===== src/rtl/read_burst_scheduler.sv =====
// read_burst_scheduler
//   Arbitrates between cluster units for a read of the shared element memory.
//   For each burst it issues 2*BURST_WORDS contiguous half-word reads and the
//   delayed decoder_read_now capture strobes. It counts the double words
//   reported by the packer, forwards them to the winner, and pulses done.
//
// Ports
//   clk, rst_n          : clock (rising edge) and synchronous active-low reset
//   req, req_base       : per-requester level request and start address
//   mem_addr, mem_rd    : memory read address / enable (1-cycle read latency)
//   decoder_read_now    : packer capture strobe, mem_rd delayed by one cycle
//   outsider_read_now   : packer pulse, one per assembled double word
//   grant               : one-hot winner, held for the whole burst
//   rd_valid            : grant qualified by outsider_read_now while busy
//   done                : one-cycle pulse to the winner after its last word
//   busy                : high whenever the scheduler is not idle
//
// Build option
//   RR_ARB_EN : round-robin arbitration. The search starts after the last
//               winner. When undefined, arbitration is fixed priority and
//               the lowest index wins.
module read_burst_scheduler #(
  parameter int NO_OF_REQ   = 4,
  parameter int ADDR_WIDTH  = 10,
  parameter int BURST_WORDS = 8
) (
  input  logic                            clk,
  input  logic                            rst_n,
  input  logic [NO_OF_REQ-1:0]            req,
  input  logic [NO_OF_REQ*ADDR_WIDTH-1:0] req_base,
  output logic [ADDR_WIDTH-1:0]           mem_addr,
  output logic                            mem_rd,
  output logic                            decoder_read_now,
  input  logic                            outsider_read_now,
  output logic [NO_OF_REQ-1:0]            grant,
  output logic [NO_OF_REQ-1:0]            rd_valid,
  output logic [NO_OF_REQ-1:0]            done,
  output logic                            busy
);

  localparam int BEATS  = 2 * BURST_WORDS;
  localparam int BEAT_W = $clog2(BEATS + 1);
  localparam int WORD_W = $clog2(BURST_WORDS + 1);
  localparam int IDX_W  = (NO_OF_REQ > 1) ? $clog2(NO_OF_REQ) : 1;

  localparam logic [BEAT_W-1:0] BEAT_LAST = BEAT_W'(BEATS - 1);
  localparam logic [WORD_W-1:0] WORD_ALL  = WORD_W'(BURST_WORDS);

  localparam logic [1:0] ST_IDLE  = 2'd0;
  localparam logic [1:0] ST_ISSUE = 2'd1;
  localparam logic [1:0] ST_DRAIN = 2'd2;
  localparam logic [1:0] ST_DONE  = 2'd3;

  logic [1:0]            state_r;
  logic [BEAT_W-1:0]     beat_cnt_r;
  logic [WORD_W-1:0]     word_cnt_r;
  logic [WORD_W-1:0]     word_cnt_s;
  logic                  word_inc_s;
  logic [IDX_W-1:0]      start_idx_s;
  logic [IDX_W-1:0]      cand_idx_s;
  logic [IDX_W-1:0]      win_idx_s;
  logic                  win_found_s;
  logic [NO_OF_REQ-1:0]  grant_s;
  logic [ADDR_WIDTH-1:0] base_s;

`ifdef RR_ARB_EN
  logic [IDX_W-1:0] rr_ptr_r;
  assign start_idx_s = rr_ptr_r;
`else
  assign start_idx_s = {IDX_W{1'b0}};
`endif

  // Arbiter: first requester found when scanning upward from start_idx_s
  always_comb begin
    win_idx_s   = {IDX_W{1'b0}};
    win_found_s = 1'b0;
    cand_idx_s  = {IDX_W{1'b0}};
    for (int k = 0; k < NO_OF_REQ; k++) begin
      cand_idx_s = IDX_W'((int'(start_idx_s) + k) % NO_OF_REQ);
      if (!win_found_s && req[cand_idx_s]) begin
        win_found_s = 1'b1;
        win_idx_s   = cand_idx_s;
      end else begin
        win_found_s = win_found_s;
      end
    end
  end

  // Winner's one-hot grant and its start address
  always_comb begin
    grant_s = NO_OF_REQ'(1'b1) << win_idx_s;
    base_s  = {ADDR_WIDTH{1'b0}};
    for (int i = 0; i < NO_OF_REQ; i++) begin
      if (win_idx_s == IDX_W'(i)) begin
        base_s = req_base[i*ADDR_WIDTH +: ADDR_WIDTH];
      end else begin
        base_s = base_s;
      end
    end
  end

  // Packer pulses count only while reads are in flight. The counter
  // saturates at a full burst.
  always_comb begin
    word_inc_s = outsider_read_now &&
                 ((state_r == ST_ISSUE) || (state_r == ST_DRAIN)) &&
                 (word_cnt_r != WORD_ALL);
    if (word_inc_s) begin
      word_cnt_s = word_cnt_r + WORD_W'(1);
    end else begin
      word_cnt_s = word_cnt_r;
    end
  end

  assign busy     = (state_r != ST_IDLE);
  assign rd_valid = grant & {NO_OF_REQ{outsider_read_now & busy}};

  // Burst sequencer: grant, address/beat generation, word counting, done
  always_ff @(posedge clk) begin
    if (!rst_n) begin
      state_r    <= ST_IDLE;
      grant      <= {NO_OF_REQ{1'b0}};
      done       <= {NO_OF_REQ{1'b0}};
      mem_rd     <= 1'b0;
      mem_addr   <= {ADDR_WIDTH{1'b0}};
      beat_cnt_r <= {BEAT_W{1'b0}};
      word_cnt_r <= {WORD_W{1'b0}};
    end else begin
      case (state_r)
        ST_IDLE: begin
          done <= {NO_OF_REQ{1'b0}};
          if (win_found_s) begin
            state_r    <= ST_ISSUE;
            grant      <= grant_s;
            mem_addr   <= base_s;
            mem_rd     <= 1'b1;
            beat_cnt_r <= {BEAT_W{1'b0}};
            word_cnt_r <= {WORD_W{1'b0}};
          end else begin
            state_r <= ST_IDLE;
          end
        end
        ST_ISSUE: begin
          word_cnt_r <= word_cnt_s;
          beat_cnt_r <= beat_cnt_r + BEAT_W'(1);
          if (beat_cnt_r == BEAT_LAST) begin
            mem_rd   <= 1'b0;
            mem_addr <= {ADDR_WIDTH{1'b0}};
            state_r  <= ST_DRAIN;
          end else begin
            // Address wraps naturally at 2^ADDR_WIDTH
            mem_addr <= mem_addr + ADDR_WIDTH'(1);
          end
        end
        ST_DRAIN: begin
          word_cnt_r <= word_cnt_s;
          if (word_cnt_s == WORD_ALL) begin
            state_r <= ST_DONE;
            done    <= grant;
          end else begin
            state_r <= ST_DRAIN;
          end
        end
        ST_DONE: begin
          done       <= {NO_OF_REQ{1'b0}};
          grant      <= {NO_OF_REQ{1'b0}};
          beat_cnt_r <= {BEAT_W{1'b0}};
          word_cnt_r <= {WORD_W{1'b0}};
          state_r    <= ST_IDLE;
        end
        default: begin
          state_r <= ST_IDLE;
        end
      endcase
    end
  end

  // Capture strobe trails the read enable by the memory's one-cycle latency
  always_ff @(posedge clk) begin
    if (!rst_n) begin
      decoder_read_now <= 1'b0;
    end else begin
      decoder_read_now <= mem_rd;
    end
  end

`ifdef RR_ARB_EN
  // Round-robin pointer: search resumes just after the latest winner
  always_ff @(posedge clk) begin
    if (!rst_n) begin
      rr_ptr_r <= {IDX_W{1'b0}};
    end else if ((state_r == ST_IDLE) && win_found_s) begin
      if (win_idx_s == IDX_W'(NO_OF_REQ - 1)) begin
        rr_ptr_r <= {IDX_W{1'b0}};
      end else begin
        rr_ptr_r <= win_idx_s + IDX_W'(1);
      end
    end else begin
      rr_ptr_r <= rr_ptr_r;
    end
  end
`endif

endmodule

===== config.mk =====
export PLATFORM = ihp-sg13g2
export DESIGN_NAME = read_burst_scheduler
export DESIGN_NICKNAME = d
export VERILOG_FILES = /design/src/rtl/read_burst_scheduler.sv
export SDC_FILE = /design/constraint.sdc
export NUM_CORES = 1
export LEC_CHECK = 0
export BUFFER_PORTS_ARGS = -buffer_cell sg13g2_buf_2
export CAP_MARGIN = 20
export CORE_UTILIZATION = 48
export CTS_CLUSTER_DIAMETER = 40
export DETAILED_ROUTE_END_ITERATION = 10
export PLACE_DENSITY = 0.78
export SYNTH_ARGS = -nofsm -noshare
export SYNTH_HDL_FRONTEND = slang
export SYNTH_SLANG_ARGS = --single-unit

===== constraint.sdc =====
create_clock -name clk -period 0.99 [get_ports clk]
set_input_delay 0.0495 -clock clk [delete_from_list [all_inputs] [get_ports clk]]
set_output_delay 0.0495 -clock clk [all_outputs]
set_load 0.05 [all_outputs]

* Word level (Yosys, flattened, before mapping)
Index checks and enable logic that the tools add are counted.
Word-level totals: register bits after elaboration 31, bits of input ports 47, output and inout port bits 25, word-level logic and storage cells 79
Operators by class: add/subtract/negate cells 3, equal/unequal tests 12, shifts and indexed selects 1, muxes and demuxes 30, bitwise operators 2, reductions and logical operators 23
Operators with widths (count):
- two-way mux 10 bit | 6
- one-hot mux 10 bit (2 select lines) | 1
- two-way mux 4 bit | 4
- one-hot mux 4 bit (2 select lines) | 2
- one-hot mux 5 bit (3 select lines) | 1
- one-hot mux 4 bit (3 select lines) | 1
- adder 10 x 1 -> 10 bit, second input constant | 1
- two-way mux 1 bit | 9
- == test 2 bit, second input constant | 4
- one-hot mux 2 bit (4 select lines) | 1
- AND reduction 2 bit | 4
- nonzero test 2 bit | 4
- two-way mux 2 bit | 3
- adder 5 x 1 -> 5 bit, second input constant | 1
- == test 5 x 4 -> 1 bit, second input constant | 1
- logical AND 1 bit | 5
- two-way mux 5 bit | 1
- adder 4 x 1 -> 4 bit, second input constant | 1
- bitwise AND 4 bit | 1
- == test 2 x 1 -> 1 bit, second input constant | 2
- == test 4 bit, second input constant | 1
- zero test 2 bit | 2
- != test 2 x 1 -> 1 bit, second input constant | 2
- != test 4 bit, second input constant | 1
- 9 further kinds | 12

* Longest topological paths before layout
Gate-level depths: netlist of run 1.
depth after elaboration 17, depth in mapped cells 7, mapped depth without buffers 5

* Least setup slack after synthesis of run 1
No wires, ideal clock.
path kind register to register, from register mem_addr[0], to register mem_addr[6], setup time 117 ps, data arrival time 1071 ps, required time 873 ps, slack -199 ps, stages on the path, launching flop included 7, path buffers 1, period minus slack after synthesis 1189 ps, cells stage by stage dfrbpq_1 and4_1 buf_1 nand3_1 xor2_1 o21ai_1 a21o_1
Between the ends: word-level cells in the longest chain between the ends 3
Ends and longest elaborated chain:
- from (decl) | RTL line 31 | output logic [ADDR_WIDTH-1:0] mem_addr,
- from (signal assigned) | RTL line 125 | mem_addr <= {ADDR_WIDTH{1'b0}};
- from (signal assigned) | RTL line 135 | mem_addr <= base_s;
- from (signal assigned) | RTL line 148 | mem_addr <= {ADDR_WIDTH{1'b0}};
- adder 10 x 1 -> 10 bit | RTL line 152 | mem_addr <= mem_addr + ADDR_WIDTH'(1);
- two-way mux 10 bit | RTL line 146 | if (beat_cnt_r == BEAT_LAST) begin
- one-hot mux 10 bit (2 select lines) | RTL line 129 | case (state_r)
No other way between the ends. A chain may end at the register's enable or synchronous reset.

* Worst setup path after layout of run 1
from register state_r[1], to register done[3]
Between the ends: word-level cells in the longest chain between the ends 8, elaborated cells between the ends (all ways) 14, those cells by class eq/ne: 5; mux: 2; reduce/logical: 7
Ends and longest elaborated chain:
- from (decl) | RTL line 54 | logic [1:0] state_r;
- from (signal assigned) | RTL line 121 | state_r <= ST_IDLE;
- from (signal assigned) | RTL line 133 | state_r <= ST_ISSUE;
- from (signal assigned) | RTL line 140 | state_r <= ST_IDLE;
- == test 2 x 1 -> 1 bit / == test 2 bit (equally long branches) | RTL line 106, 129
- logical OR 1 bit | RTL line 106 | ((state_r == ST_ISSUE) || (state_r == ST_DRAIN)) &&
- logical AND 1 bit | RTL line 105 | word_inc_s = outsider_read_now &&
- logical AND 1 bit | RTL line 106
- two-way mux 4 bit | RTL line 108 | if (word_inc_s) begin
- == test 4 bit | RTL line 157 | if (word_cnt_s == WORD_ALL) begin
- != test 2 x 1 -> 1 bit (no line)
- AND reduction 2 bit (no line)
- to (signal assigned) | RTL line 123 | done <= {NO_OF_REQ{1'b0}};
- to (signal assigned) | RTL line 159 | done <= grant;
- to (signal assigned) | RTL line 165 | done <= {NO_OF_REQ{1'b0}};
- to (decl) | RTL line 37 | output logic [NO_OF_REQ-1:0] done,
Parallel ways exist; a longest one is shown, timed or not.

==> results, run 1 <==
- Global routing consumed, on the Metal2 layer, 21.9% of the routing resources.
- For this design the total switching power over the nets is 1020 uW.
- Power spread over the standard cell area amounts to 672 mW/mm2.
- Data arrives at the worst endpoint at 1.14 ns.
- The average via count per standard cell is 5.60.
- Across the run, the number of max-cap violations was 0.
- The number of DRC markers in iteration 0 is 133.
- The max-slew violation count is 0.
- For this run, the number of Yosys warnings is 1.
- The multiplexer share of the synthesized area is 3.29%.
- The final count of hold timing violations is 0.
- The worst reg2reg path depth is 6.
- The run finished, with violations left.
- Averaged over all synthesized cells, the footprint is 13.9 um2.
- The logic gate share of total power is 29.2%.
- The count of clock tree sinks is 31.
- Setup violations remaining at the end of the flow were counted as 15.
- TritonCTS built the clock tree.
- Summing all flip-flop and latch instances after layout gives 0.00154 mm2.
- After global routing the overflow that remains totals 0.
- The least setup slack across all paths after layout is -0.0547 ns.
- The die covers 0.0156 mm2.
- The static power due to leakage is 0.172 uW.
- The worst slack after detailed placement is -0.0898 ns.
- The final instance area is 0.00555 mm2.
- The max-fanout violation count is 0.
- The fraction of post-synthesis cell area in the top cell type by area is 39.3%.
- The H-tree was split into 3 levels.
- The register-to-register path setup slack is -0.05 ns.
- The worst setup path is launched from a register.
- The capture instance of the worst register-to-register path is done[3]$_SDFFE_PN0P_.
- Detailed routing inserted a total of 2531 vias.
- In the final layout, the share of cells above drive strength 1 is 27.2%.
- The most common cell after layout, fill and taps aside is buf_2.
- The starting density of the core is 49.8%.
- The top achievable clock speed is 957 MHz.
- The die extent in y is 125 um.
- The startpoint identified for the worst register-to-register timing path is state_r[1]$_SDFFE_PN0P_.
- In this run, the clock network consumes 19.3% of the power.
- From left edge to right edge, the die measures 125 um.
- The number of global-route vias before repair is 2539.
- The repair_antennas step left the layout with diodes totalling 0.
- At the later pin of the worst-skew pair, clock insertion delay measures 0.22 ns.
- For this run, design rule violations remaining after detail routing come to 0.
- The final reports fail on setup timing.
- The critical path ends at done[3]$_SDFFE_PN0P_.
- The sum of negative setup slack is -0.371 ns.
- The startpoint of the worst setup timing path is state_r[1]$_SDFFE_PN0P_.
- The final-layout fill cell count is 386.
- The clock-pin slew on the worst setup and hold paths is 0.04 ns.
- After detailed routing, the total wire length is 10.1 mm.
- Across the VDD grid, the largest voltage drop is 0.00895 V.
- TritonCTS created 9 clock buffers.
- The highest net fanout along the worst path is 8.
- The first TritonRoute pass finished after 4 iterations.
- Of the total power, registers draw 51.5%.
- The worst min-delay path category is input pin to register.
- The region available for standard cell placement spans 0.00776 mm2.
- Row generation in the floorplan step produced 23 rows.
- The initial antenna violation count is 0.
- Routability-driven placement finished with a final weighted congestion of 0.589.
- The mapped netlist covers 0.00386 mm2.
- Sequential cells were found to cover 39.3% of the synthesized design area.
- The wire-length estimate of the detail-placed layout is 7.92 mm.
- The synthesized netlist devotes 1.50% of its cell area to XOR and XNOR gates.
- The largest family of logic cells by synthesized area is simple AND/OR/NAND/NOR gates.
- After the last flow step, the layout net total stands at 494.
- Of all cell types, the one taking the most synthesized area is dfrbpq_1.
- The Metal3 capacity usage during global routing is 14.3%.
- Across every metal layer, demand over resource in global routing totals 8.83%.
- The first global-routing pass estimated 15.4 mm of wire.
- Leaving out fill and tap cells, the most frequent cells in the layout are buf_2, buf_1, tiehi, o21ai_1, a22oi_1.
- The number of I/O port buffers is 71.
- The synthesized netlist devotes 24.1% of its cell area to compound gates.
- The class of the most critical setup path is register to register.
- The antenna violation net count after detailed routing is 0.
- Setup repair after global routing could not meet its margin everywhere.
- The share of total power consumed by net switching is 27.4%.
- For the finished layout, the period the worst path requires is 1.04 ns.
- For the final database, setup skew stands at 0.00759 ns.
- Internal power comes to 2710 uW.
- The capturing element type of the critical path is a register.
- In the global route stage, Metal4 resource usage came out at 0.123%.
- Cells fill 71.5% of the core in the end.
- The cell area after placement is 0.00506 mm2.
- The busiest layer in global routing is Metal2.
- Yosys attributes the largest share of cell area to dfrbpq_1, o21ai_1, a22oi_1.
- The number of instances in the synthesized netlist is 277.
- In this run, synthesis produced a sequential element count of 31.
- Hold timing on the final database bottoms out at a slack of 0.0801 ns.
- The number of top-level pins is 72.
- At the worst endpoint, the required time is 1.08 ns.
- The area occupied by multi-input gates is 0.00221 mm2.
- The basic-gate share of the synthesized area counting and, or, nand and nor cells is 26.8%.
- The synthesized netlist contains 28 unique library cells.
- CTS placed an instance of buf_4 at the clock tree root.
- In this run the deepest clock path goes through 2 buffers.
- Measured against its own limit, the worst slew margin works out to 90.7%.
- The average routed wire per standard cell is 22.4 um.
- The slew of the pin with the lowest slew margin is 0.234 ns.
- Entering global routing, the biggest net connects 9 pins.
- The flow inserted 0 tap cells.
- In the finished design, the share of the clock period the worst path needs comes to 106%.
- The area growth from synthesis to layout is 43.6%.
[how the worst min path moves through the flow]
stage,slack [ns],end,depth (start not counted),start
after detailed placement,0.30,beat_cnt_r[4]$_SDFFE_PN0P_,2,beat_cnt_r[4]$_SDFFE_PN0P_
after global routing,0.06,word_cnt_r[1]$_SDFFE_PN0P_,3,outsider_read_now
final,0.08,word_cnt_r[1]$_SDFFE_PN0P_,3,outsider_read_now
after global placement,0.29,beat_cnt_r[4]$_SDFFE_PN0P_,2,beat_cnt_r[4]$_SDFFE_PN0P_
after CTS,0.06,word_cnt_r[1]$_SDFFE_PN0P_,3,outsider_read_now
after floorplan,0.17,word_cnt_r[1]$_SDFFE_PN0P_,2,outsider_read_now
[power groups by stage]
stage / Combinational [uW] / Clock, uW / Sequential [uW]
floorplan: 463 / 0 / 2070
global placement: 929 / 0 / 1930
detailed placement: 944 / 0 / 1930
CTS: 1010 / 733 / 1920
global route: 1180 / 793 / 1930
finish: 1090 / 720 / 1920
[routing by layer]
metal,part of all wire [%],wire length [um]
Metal2,52,5290
Metal3,44,4460
Metal4,3.6,362
Metal5,0,0
[cells in the mapped netlist, drive strengths merged]
master / n
dfrbpq: 31
o21ai: 30
nor2: 25
a21oi: 24
a22oi: 24
nand2: 23
nor2b: 17
buf: 15
and2: 13
nand3: 13
inv: 10
a21o: 7
mux2: 7
a221oi: 6
nor3: 6
or2: 5
and4: 4
nand3b: 3
nand4: 3
xnor2: 3
nand2b: 2
nor4: 2
and3: 1
or4: 1
tiehi: 1
xor2: 1
[per-stage QoR]
step	instances	power, uW
finish	452	3730
global route	452	3900
CTS	447	3660
detailed placement	422	2880
global placement	422	2860
floorplan	307	2540
[logic make-up after synthesis]
| family | after synthesis |
|---|---|
| compound gates | 91 |
| xor+xnor | 4 |
| buf+inv | 25 |
| flops | 31 |
| mux | 7 |
| other cells | 1 |
| simple gates | 118 |
[worst max-delay path, stage by stage (launching register included)]
cell and delay [ns]:
dfrbpq_2 0.21, buf_1 0.08, nor2b_1 0.18, buf_4 0.17
nand3_1 0.09, or2_1 0.13, nand3_1 0.05
[timing repair]
action / in CTS / in global routing
setup endpoints to repair: 25 / 25
pin swaps: 5 / 6
setup buffers: 9 / 5
hold buffers: 0 / 0
hold endpoints to repair: 0 / 0
gates cloned: 0 / 0
resized for setup: 21 / 19
[cell type report]
class	instances	area share (%)
Clock inverter	1	0.0981
Inverter	10	1.01
Multi-Input combinational cell	220	39.8
Timing Repair Buffer	144	24.2
Clock buffer	15	3.14
Tie cell	31	4.05
Sequential cell	31	27.7
[state kept, by name (all words and copies together) (netlist names)]
register          flops
beat_cnt_r            5
decoder_read_now      1
done                  4
grant                 4
mem_addr             10
mem_rd                1
state_r               2
word_cnt_r            4
Note: power is estimated with default switching activity, not from simulation.
==> inputs of run 2 (changes only) <==
--- a/config.mk
+++ b/config.mk
@@ -7,6 +7,7 @@
 export LEC_CHECK = 0
 export BUFFER_PORTS_ARGS = -buffer_cell sg13g2_buf_2
 export CAP_MARGIN = 20
+export CORE_MARGIN = 20
 export CORE_UTILIZATION = 48
 export CTS_CLUSTER_DIAMETER = 40
 export DETAILED_ROUTE_END_ITERATION = 10
==> run 2 against run 1 <==
  * The flow still finishes with violations (setup timing)
  * First-iteration DRC count grew 6.8%
  * Final cell count shrank 0.22%
  * Highest routed layer unchanged
  * Total power shrank 0.33%
  * Critical path type unchanged
  * Critical path depth is the same
  * Largest cell class unchanged
  * Core utilization shrank 0.68 points
==> results, run 2 (synthesized netlist as in run 1, its figures left out) <==
- The flow ran to the end, but the final reports show violations.
- The final reports fail on setup timing.
- Sequential cells burn 51.7% of the power.
- Using the TritonRoute via totals, the vias-per-cell ratio works out to 5.49.
- The die extent in y is 130 um.
- The floorplan die area is 0.0168 mm2.
- The final net count is 493.
- At the pin with the least slew margin, the transition time is 0.224 ns.
- The worst reg2reg path depth is 6.
- After filler insertion, the fill cell instance count of the layout stands at 402.
- The share of the clock period used by the worst path after layout is 101%.
- The final wirelength is 10.1 mm.
- In this run the critical register-to-register path is captured at mem_addr[1]$_SDFFE_PN0P_.
- In this run the clock root is driven by a buf_4.
- The critical path's slowest cell is dfrbpq_2.
- Data on the critical path is required at its endpoint by 1.09 ns.
- The count of hold-fix buffers inserted at cts is 0.
- Across all register-to-register paths, the minimum setup slack is -0.01 ns.
- The capturing element type of the critical path is a register.
- For the worst-skew pair, the clock arrives at the later sink with an insertion delay of 0.23 ns.
- The overall die width is 130 um.
- The cell count of the worst hold path is 3.
- In the routed design, unresolved DRC markers number 0.
- Derived from the worst setup path, the maximum achievable clock frequency is 1000 MHz.
- The antenna violation net count after detailed routing is 0.
- The share of final-layout standard cells stronger than drive strength 1 is 26.6%.
- During I/O placement, the number of pins put on the boundary was 72.
- The tightest min-delay check is of the input pin to register type.
- The initial antenna violation count is 0.
- The repair_antennas step left the layout with diodes totalling 0.
- The number of placed instances, taps included, is 424.
- The busiest layer in global routing is Metal2.
- The internal power is 2690 uW.
- The max-fanout violation count is 0.
- The region available for standard cell placement spans 0.00776 mm2.
- The sum of overflow across all layers after global routing is 0.
- The Metal2 routing resource usage after global routing is 20.7%.
- Detailed placement ended at an HPWL of 7.98 mm.
- For this design the total switching power over the nets is 1020 uW.
- Leaving out fill and tap cells, the most frequent cell in the layout is buf_2.
- The relative slew slack is 91.0%.
- The path with the worst hold slack has its endpoint at mem_addr[9]$_SDFFE_PN0P_.
- The wire length of the first global-routing pass is 15.9 mm.
- In this run the most critical hold path is launched from rst_n.
- The most flop-heavy register is mem_addr.
- The least setup slack across all paths after layout is -0.0103 ns.
- The H-tree was split into 3 levels.
- The critical path arrival is 1.10 ns.
- The highest net fanout along the worst path is 6.
- The CTS tree is done.
- In the global route stage, Metal3 resource usage came out at 13.7%.
- Across the placement rows, the number of tap cells is 0.
- The number of global-route vias before repair is 2572.
- The count of clock tree sinks is 31.
- The largest registers in the layout are mem_addr x10, beat_cnt_r x5.
- The share of total power consumed by net switching is 27.5%.
- The largest net degree at the start of global routing is 9.
- The static power due to leakage is 0.171 uW.
- The longest individual stage delay on the worst path is 0.22 ns.
- The final count of hold timing violations is 0.
- The number of I/O port buffers is 71.
- Global routing used 8.39% of the available tracks across all layers.
- Clock tree synthesis inserted a total of 9 buffers.
- The layout overhead on the synthesized area is 42.3%.
- After the first detailed-routing iteration, the DRC count stood at 142.
- The critical path goes through buf_8, inv_1, a21oi_1, o21ai_1, a22oi_1, a21oi_2.
- The register cell area after layout is 0.00154 mm2.
- The starting density of the core is 49.8%.
- The first TritonRoute pass finished after 4 iterations.
- The number of non-filler instances in the completed layout is 451.
- Setup violations remaining at the end of the flow were counted as 2.
- The initialized floorplan defines 23 standard-cell rows.
- The multi-input combinational cells in the finished layout cover a total of 0.00221 mm2.
- Setup repair after global routing could not meet its margin everywhere.
- The register with the most flip-flops in the layout has 10 of them.
- Detailed routing inserted a total of 2476 vias.
- The average routed wire per standard cell is 22.4 um.
- The routing usage on Metal4 is 0%.
- The clock tree skew after final layout is 0.00827 ns.
- The logic gate share of total power is 28.7%.
- The sum of internal, switching and leakage power is 3720 uW.
- The power density over cell area is 676 mW/mm2.
- The maximum ir drop on the vdd rail is 0.00547 V.
- The max-capacitance violation count is 0.
- The startpoint kind of the worst setup timing path is a register.
- The placer's final routability congestion estimate is 0.573.
- The clock-pin slew on the worst setup and hold paths is 0.04 ns.
- The max-slew violation count was 0.
- The startpoint identified for the worst register-to-register timing path is state_r[0]$_SDFFE_PN0P_.
- The share of power burned in the clock network is 19.6%.
- Leaving out fill and tap cells, the most frequent cells in the layout are buf_2, buf_1, tiehi, o21ai_1, a22oi_1.
- The class of the most critical setup path is register to register.
- The maximum clock insertion buffer count is 2.
- The time the final worst path needs with I/O delays and setup is 1.00 ns.
## run 2: cell types whose count changed in the layout (fill, tap and decap cells not counted), sizes merged
| cell | before | now |
|---|---|---|
| buf | 159 | 158 |
## run 2: routing by layer
metal / vias up / wire length (um)
Metal1: 1333 / -
Metal5: - / 0
Metal4: 0 / 206
Metal3: 30 / 4580
Metal2: 1113 / 5320
## run 2: critical path: cells and delay by family (launching register included)
kind            cells  cell delay, ns
compound gates      4            0.51
flops               1            0.22
buf+inv             2            0.14
## run 2: final cells by class
cell class              count  area share, %
clock buffers              15           3.17
clock inverters             1         0.0990
inverters                  10           1.02
multi-input cells         220           40.2
flip-flops and latches     31           28.0
tie cells                  31           4.09
repair buffers            143           23.4
## run 2: power by group through the flow
stage / Sequential [uW] / Combinational (uW) / Clock, uW
finish: 1920 / 1070 / 730
floorplan: 2070 / 463 / 0
global route: 1930 / 1150 / 797
detailed placement: 1930 / 939 / 0
CTS: 1920 / 982 / 750
global placement: 1930 / 921 / 0
## run 2: worst max-delay path by stage
stage	slack (ns)	cells past startpoint	startpoint	to
2_1_floorplan	-0.03	6	mem_addr[1]$_SDFFE_PN0P_	mem_addr[6]$_SDFFE_PN0P_
3_3_place_gp	-0.03	6	state_r[0]$_SDFFE_PN0P_	mem_addr[1]$_SDFFE_PN0P_
3_5_place_dp	-0.15	6	state_r[0]$_SDFFE_PN0P_	mem_addr[5]$_SDFFE_PN0P_
4_1_cts	0.0003	5	beat_cnt_r[3]$_SDFFE_PN0P_	mem_addr[1]$_SDFFE_PN0P_
5_1_grt	-0.06	6	state_r[0]$_SDFFE_PN0P_	state_r[0]$_SDFFE_PN0P_
6_report	-0.01	6	state_r[0]$_SDFFE_PN0P_	mem_addr[1]$_SDFFE_PN0P_
## run 2: per-stage QoR
step                cell area [um2]  utilization [%]  hold WS (ns)  setup WS (ns)  TNS (ns)
global placement               5080             65.4         0.287        -0.0304   -0.0831
finish                         5500             70.8        0.0518        -0.0103   -0.0181
floorplan                      4140                -         0.169        -0.0311   -0.0691
CTS                            5360             69.1        0.0385       0.000349         0
detailed placement             5080             65.4         0.287         -0.149     -1.01
global route                   5500             70.8        0.0486        -0.0589    -0.597
## run 2: what timing repair did
item	in CTS	in global routing
resized for setup	18	18
pin swaps	1	13
setup endpoints to repair	24	27
setup buffers	2	9
==> inputs of run 3 (changes only) <==
--- a/config.mk
+++ b/config.mk
@@ -12,6 +12,7 @@
 export CTS_CLUSTER_DIAMETER = 40
 export DETAILED_ROUTE_END_ITERATION = 10
 export PLACE_DENSITY = 0.78
+export SETUP_SLACK_MARGIN = 0.02
 export SYNTH_ARGS = -nofsm -noshare
 export SYNTH_HDL_FRONTEND = slang
 export SYNTH_SLANG_ARGS = --single-unit
==> run 3 against run 2 <==
  * The run still ends with setup timing unresolved
  * Setup slack worse by 0.019 ns
  * First-iteration DRC count rose by 21%
  * Maximum frequency down 1.9%
  * Non-clock buffer count grew 6
  * Total power rose by 2.5%
  * Clock power increased by 2%
  * Worst hold slack better by 0.020 ns
  * Register-to-register slack got worse by 0.02 ns
  * Combinational power grew 7%
  * Sequential cell count is the same
  * Clock-buffer cell count stayed put
  * Sequential power about the same
  * Critical endpoint is now done[0]$_SDFFE_PN0P_
  * Highest routed layer unchanged
==> results, run 3 (synthesized netlist as in run 1, its figures left out) <==
- 72 I/O pins were placed.
- Counting flops per register, the top entry is mem_addr.
- For this run, the number of standard cells in the final layout without fillers is 457.
- The cell count after placement is 426.
- The final net count is 499.
- The floorplan die area is 0.0168 mm2.
- The floorplan has 23 rows.
- The startpoint identified for the worst register-to-register timing path is state_r[0]$_SDFFE_PN0P_.
- The first global-routing pass estimated 15.7 mm of wire.
- Detailed placement ended at an HPWL of 8.05 mm.
- The power density over cell area is 676 mW/mm2.
- Summed over all layers, the routed wires come to 10.5 mm.
- The slew of the pin with the lowest slew margin is 0.320 ns.
- The buffering stage count on the worst path with inverters included is 1.
- Entering global routing, the biggest net connects 9 pins.
- The maximum clock insertion buffer count is 2.
- The clock network latency to the later pin of the worst-skew pair is 0.23 ns.
- Once detail routing completed, the nets flagged for antenna violations numbered 0.
- The clock-pin slew on the worst setup and hold paths is 0.04 ns.
- On the critical path, the stage with the largest delay is an instance of dfrbpq_2.
- The final count of hold timing violations came to 0.
- Global routing used 8.18% of the available tracks.
- The average routed wire per standard cell is 22.9 um.
- The cell chosen for the clock root is buf_4.
- The relative slew slack is 87.2%.
- The path class of the tightest hold or removal check is input pin to register.
- The highest layer touched by signal routing is Metal4.
- The final-layout fill cell count is 360.
- The capturing element type of the critical path is a register.
- The number of flip-flops in the largest register is 10.
- The die is 130 um tall.
- Timing would allow up to 981 MHz.
- The number of levels in the clock H-tree is 3.
- The largest registers in the layout are mem_addr x10, beat_cnt_r x5.
- The remaining routing DRC violations is 0.
- Dividing the detail-routed via count by the number of cells gives 5.67.
- Detailed routing placed a total of 378 um of wire on Metal4.
- The max-slew violation count came to 0.
- In this run the critical register-to-register path is captured at done[0]$_SDFFE_PN0P_.
- TritonCTS built the clock tree.
- For this design the static power due to leakage is 0.172 uW.
- Across the VDD grid, the largest voltage drop is 0.00476 V.
- In the layout the commonest cells are buf_2, buf_1, tiehi, o21ai_1, a22oi_1.
- By startpoint and endpoint, the worst setup path is classified as register to register.
- The hold path startpoint is rst_n.
- On the final layout, the worst clock skew is 0.0101 ns.
- The layout overhead on the synthesized area is 45.8%.
- The share of the clock period used by the worst path after layout is 103%.
- The clock drives 31 sinks.
- The time the final worst path needs with I/O delays and setup is 1.02 ns.
- The checks that failed: setup timing.
- The via count is 2590.
- The sum of overflow across all layers after global routing is 0.
- The max-fanout violation count came to 0.
- From left edge to right edge, the die measures 130 um.
- The wire length on Metal3 is 4.60 mm.
- The number of I/O port buffers is 71.
- The number of setup violations in the final report is 12.
- Across all register-to-register paths, the minimum setup slack is -0.03 ns.
- The length of the first detailed-routing pass in iterations is 4.
- The placer's final routability congestion estimate is 0.559.
- For the worst setup path, the data arrival time is 1.13 ns.
- The longest individual stage delay on the worst path is 0.21 ns.
- The starting density of the core is 49.8%.
- The number of antenna diodes in the final layout is 0.
- In this run, CTS created clock tree buffers numbering 9.
- The run finished, with violations left.
- The initial antenna violation count is 0.
- At the placement stage, the worst setup path has a slack of -0.0414 ns.
- The number of global-route vias before repair is 2556.
- For this floorplan the total number of well-tap instances is 0.
- The highest net fanout along the worst path is 6.
- The tool flagged a number of max-cap violations equal to 0.
- The cell family contributing the most delay on the critical path is compound AO/OA/AOI/OAI gates.
- The post-route netlist has 28.4% of its cells at a drive strength greater than 1.
- The worst setup path is launched from a register.
- STA puts the critical path data required time at 1.10 ns.
- For hold timing, the worst endpoint is mem_addr[7]$_SDFFE_PN0P_.
- Setup repair after global routing could not meet its margin everywhere.
- The worst reg2reg path depth is 6.
- Traced cell by cell, the critical path runs through buf_1, xnor2_1, nor2_2, a21o_2, mux2_1, a21oi_1.
- The floorplan core area is 0.00776 mm2.
- Across all setup checks in the final design, the least slack found is -0.0294 ns.
- Counting instances, the worst hold path has a depth of 3.
- The post-route Metal2 wirelength is 5.51 mm.
- In this run, the number of DRC markers left after iteration 0 of detailed routing was 172.
- Leaving out fill and tap cells, the most frequent cell in the layout is buf_2.
## run 3: how the worst max path moves through the flow
| stage | slack [ns] | cells past startpoint | endpoint | startpoint |
|---|---|---|---|---|
| 2_1_floorplan | -0.03 | 6 | mem_addr[6]$_SDFFE_PN0P_ | mem_addr[1]$_SDFFE_PN0P_ |
| 3_3_place_gp | -0.02 | 7 | mem_addr[1]$_SDFFE_PN0P_ | req[0] |
| 3_5_place_dp | -0.04 | 7 | mem_addr[1]$_SDFFE_PN0P_ | req[0] |
| 4_1_cts | -0.003 | 6 | rd_valid[1] | state_r[1]$_SDFFE_PN0P_ |
| 5_1_grt | -0.08 | 6 | rd_valid[3] | state_r[0]$_SDFFE_PN0P_ |
| 6_report | -0.03 | 6 | done[0]$_SDFFE_PN0P_ | state_r[0]$_SDFFE_PN0P_ |
## run 3: area by class of cell
class | count | area (um2) | area share [%]
multi-input cells | 220 | 2230 | 39.5
flip-flops and latches | 31 | 1530 | 27.2
repair buffers | 149 | 1410 | 25.1
tie cells | 31 | 225 | 3.99
clock buffers | 15 | 174 | 3.09
inverters | 10 | 54.4 | 0.966
clock inverters | 1 | 5.44 | 0.0966
## run 3: worst register-to-register path, delay by kind of cell (launching register included)
kind	cells	stage delay [ns]
and+or+nand+nor	1	0.07
xor gates and xnor gates	1	0.13
DFF	1	0.21
buffers and inverters	1	0.08
muxes	1	0.18
AOI/OAI and AO/OA	2	0.22
## run 3: per-layer routing
metal   vias up  track usage [%]
Metal1     1347                -
Metal2     1163             20.5
Metal3       80             13.1
Metal4        0            0.111
Metal5        -                0
## run 3: stage by stage
step / area (um2) / hold slack, ns / power, uW / util (%) / setup TNS, ns
after global routing: 5630 / 0.0721 / 3980 / 72.6 / -1.16
after CTS: 5480 / 0.0625 / 3710 / 70.5 / -0.00422
after global placement: 5130 / 0.290 / 2880 / 66.1 / -0.0309
after floorplan: 4150 / 0.169 / 2540 / - / -0.0691
after detailed placement: 5130 / 0.297 / 2900 / 66.1 / -0.207
final: 5630 / 0.0718 / 3810 / 72.6 / -0.144
## run 3: power by group
group	switching (uW)	internal, uW
Combinational	664	489
Sequential	61.8	1850
Clock	339	403
## run 3: repair_timing
item,in CTS,in global routing
pin swaps,5,13
gates cloned,0,0
setup buffers,7,8
hold buffers,0,0
hold endpoints to repair,0,0
endpoints found under the setup margin,21,26
resized for setup,20,18
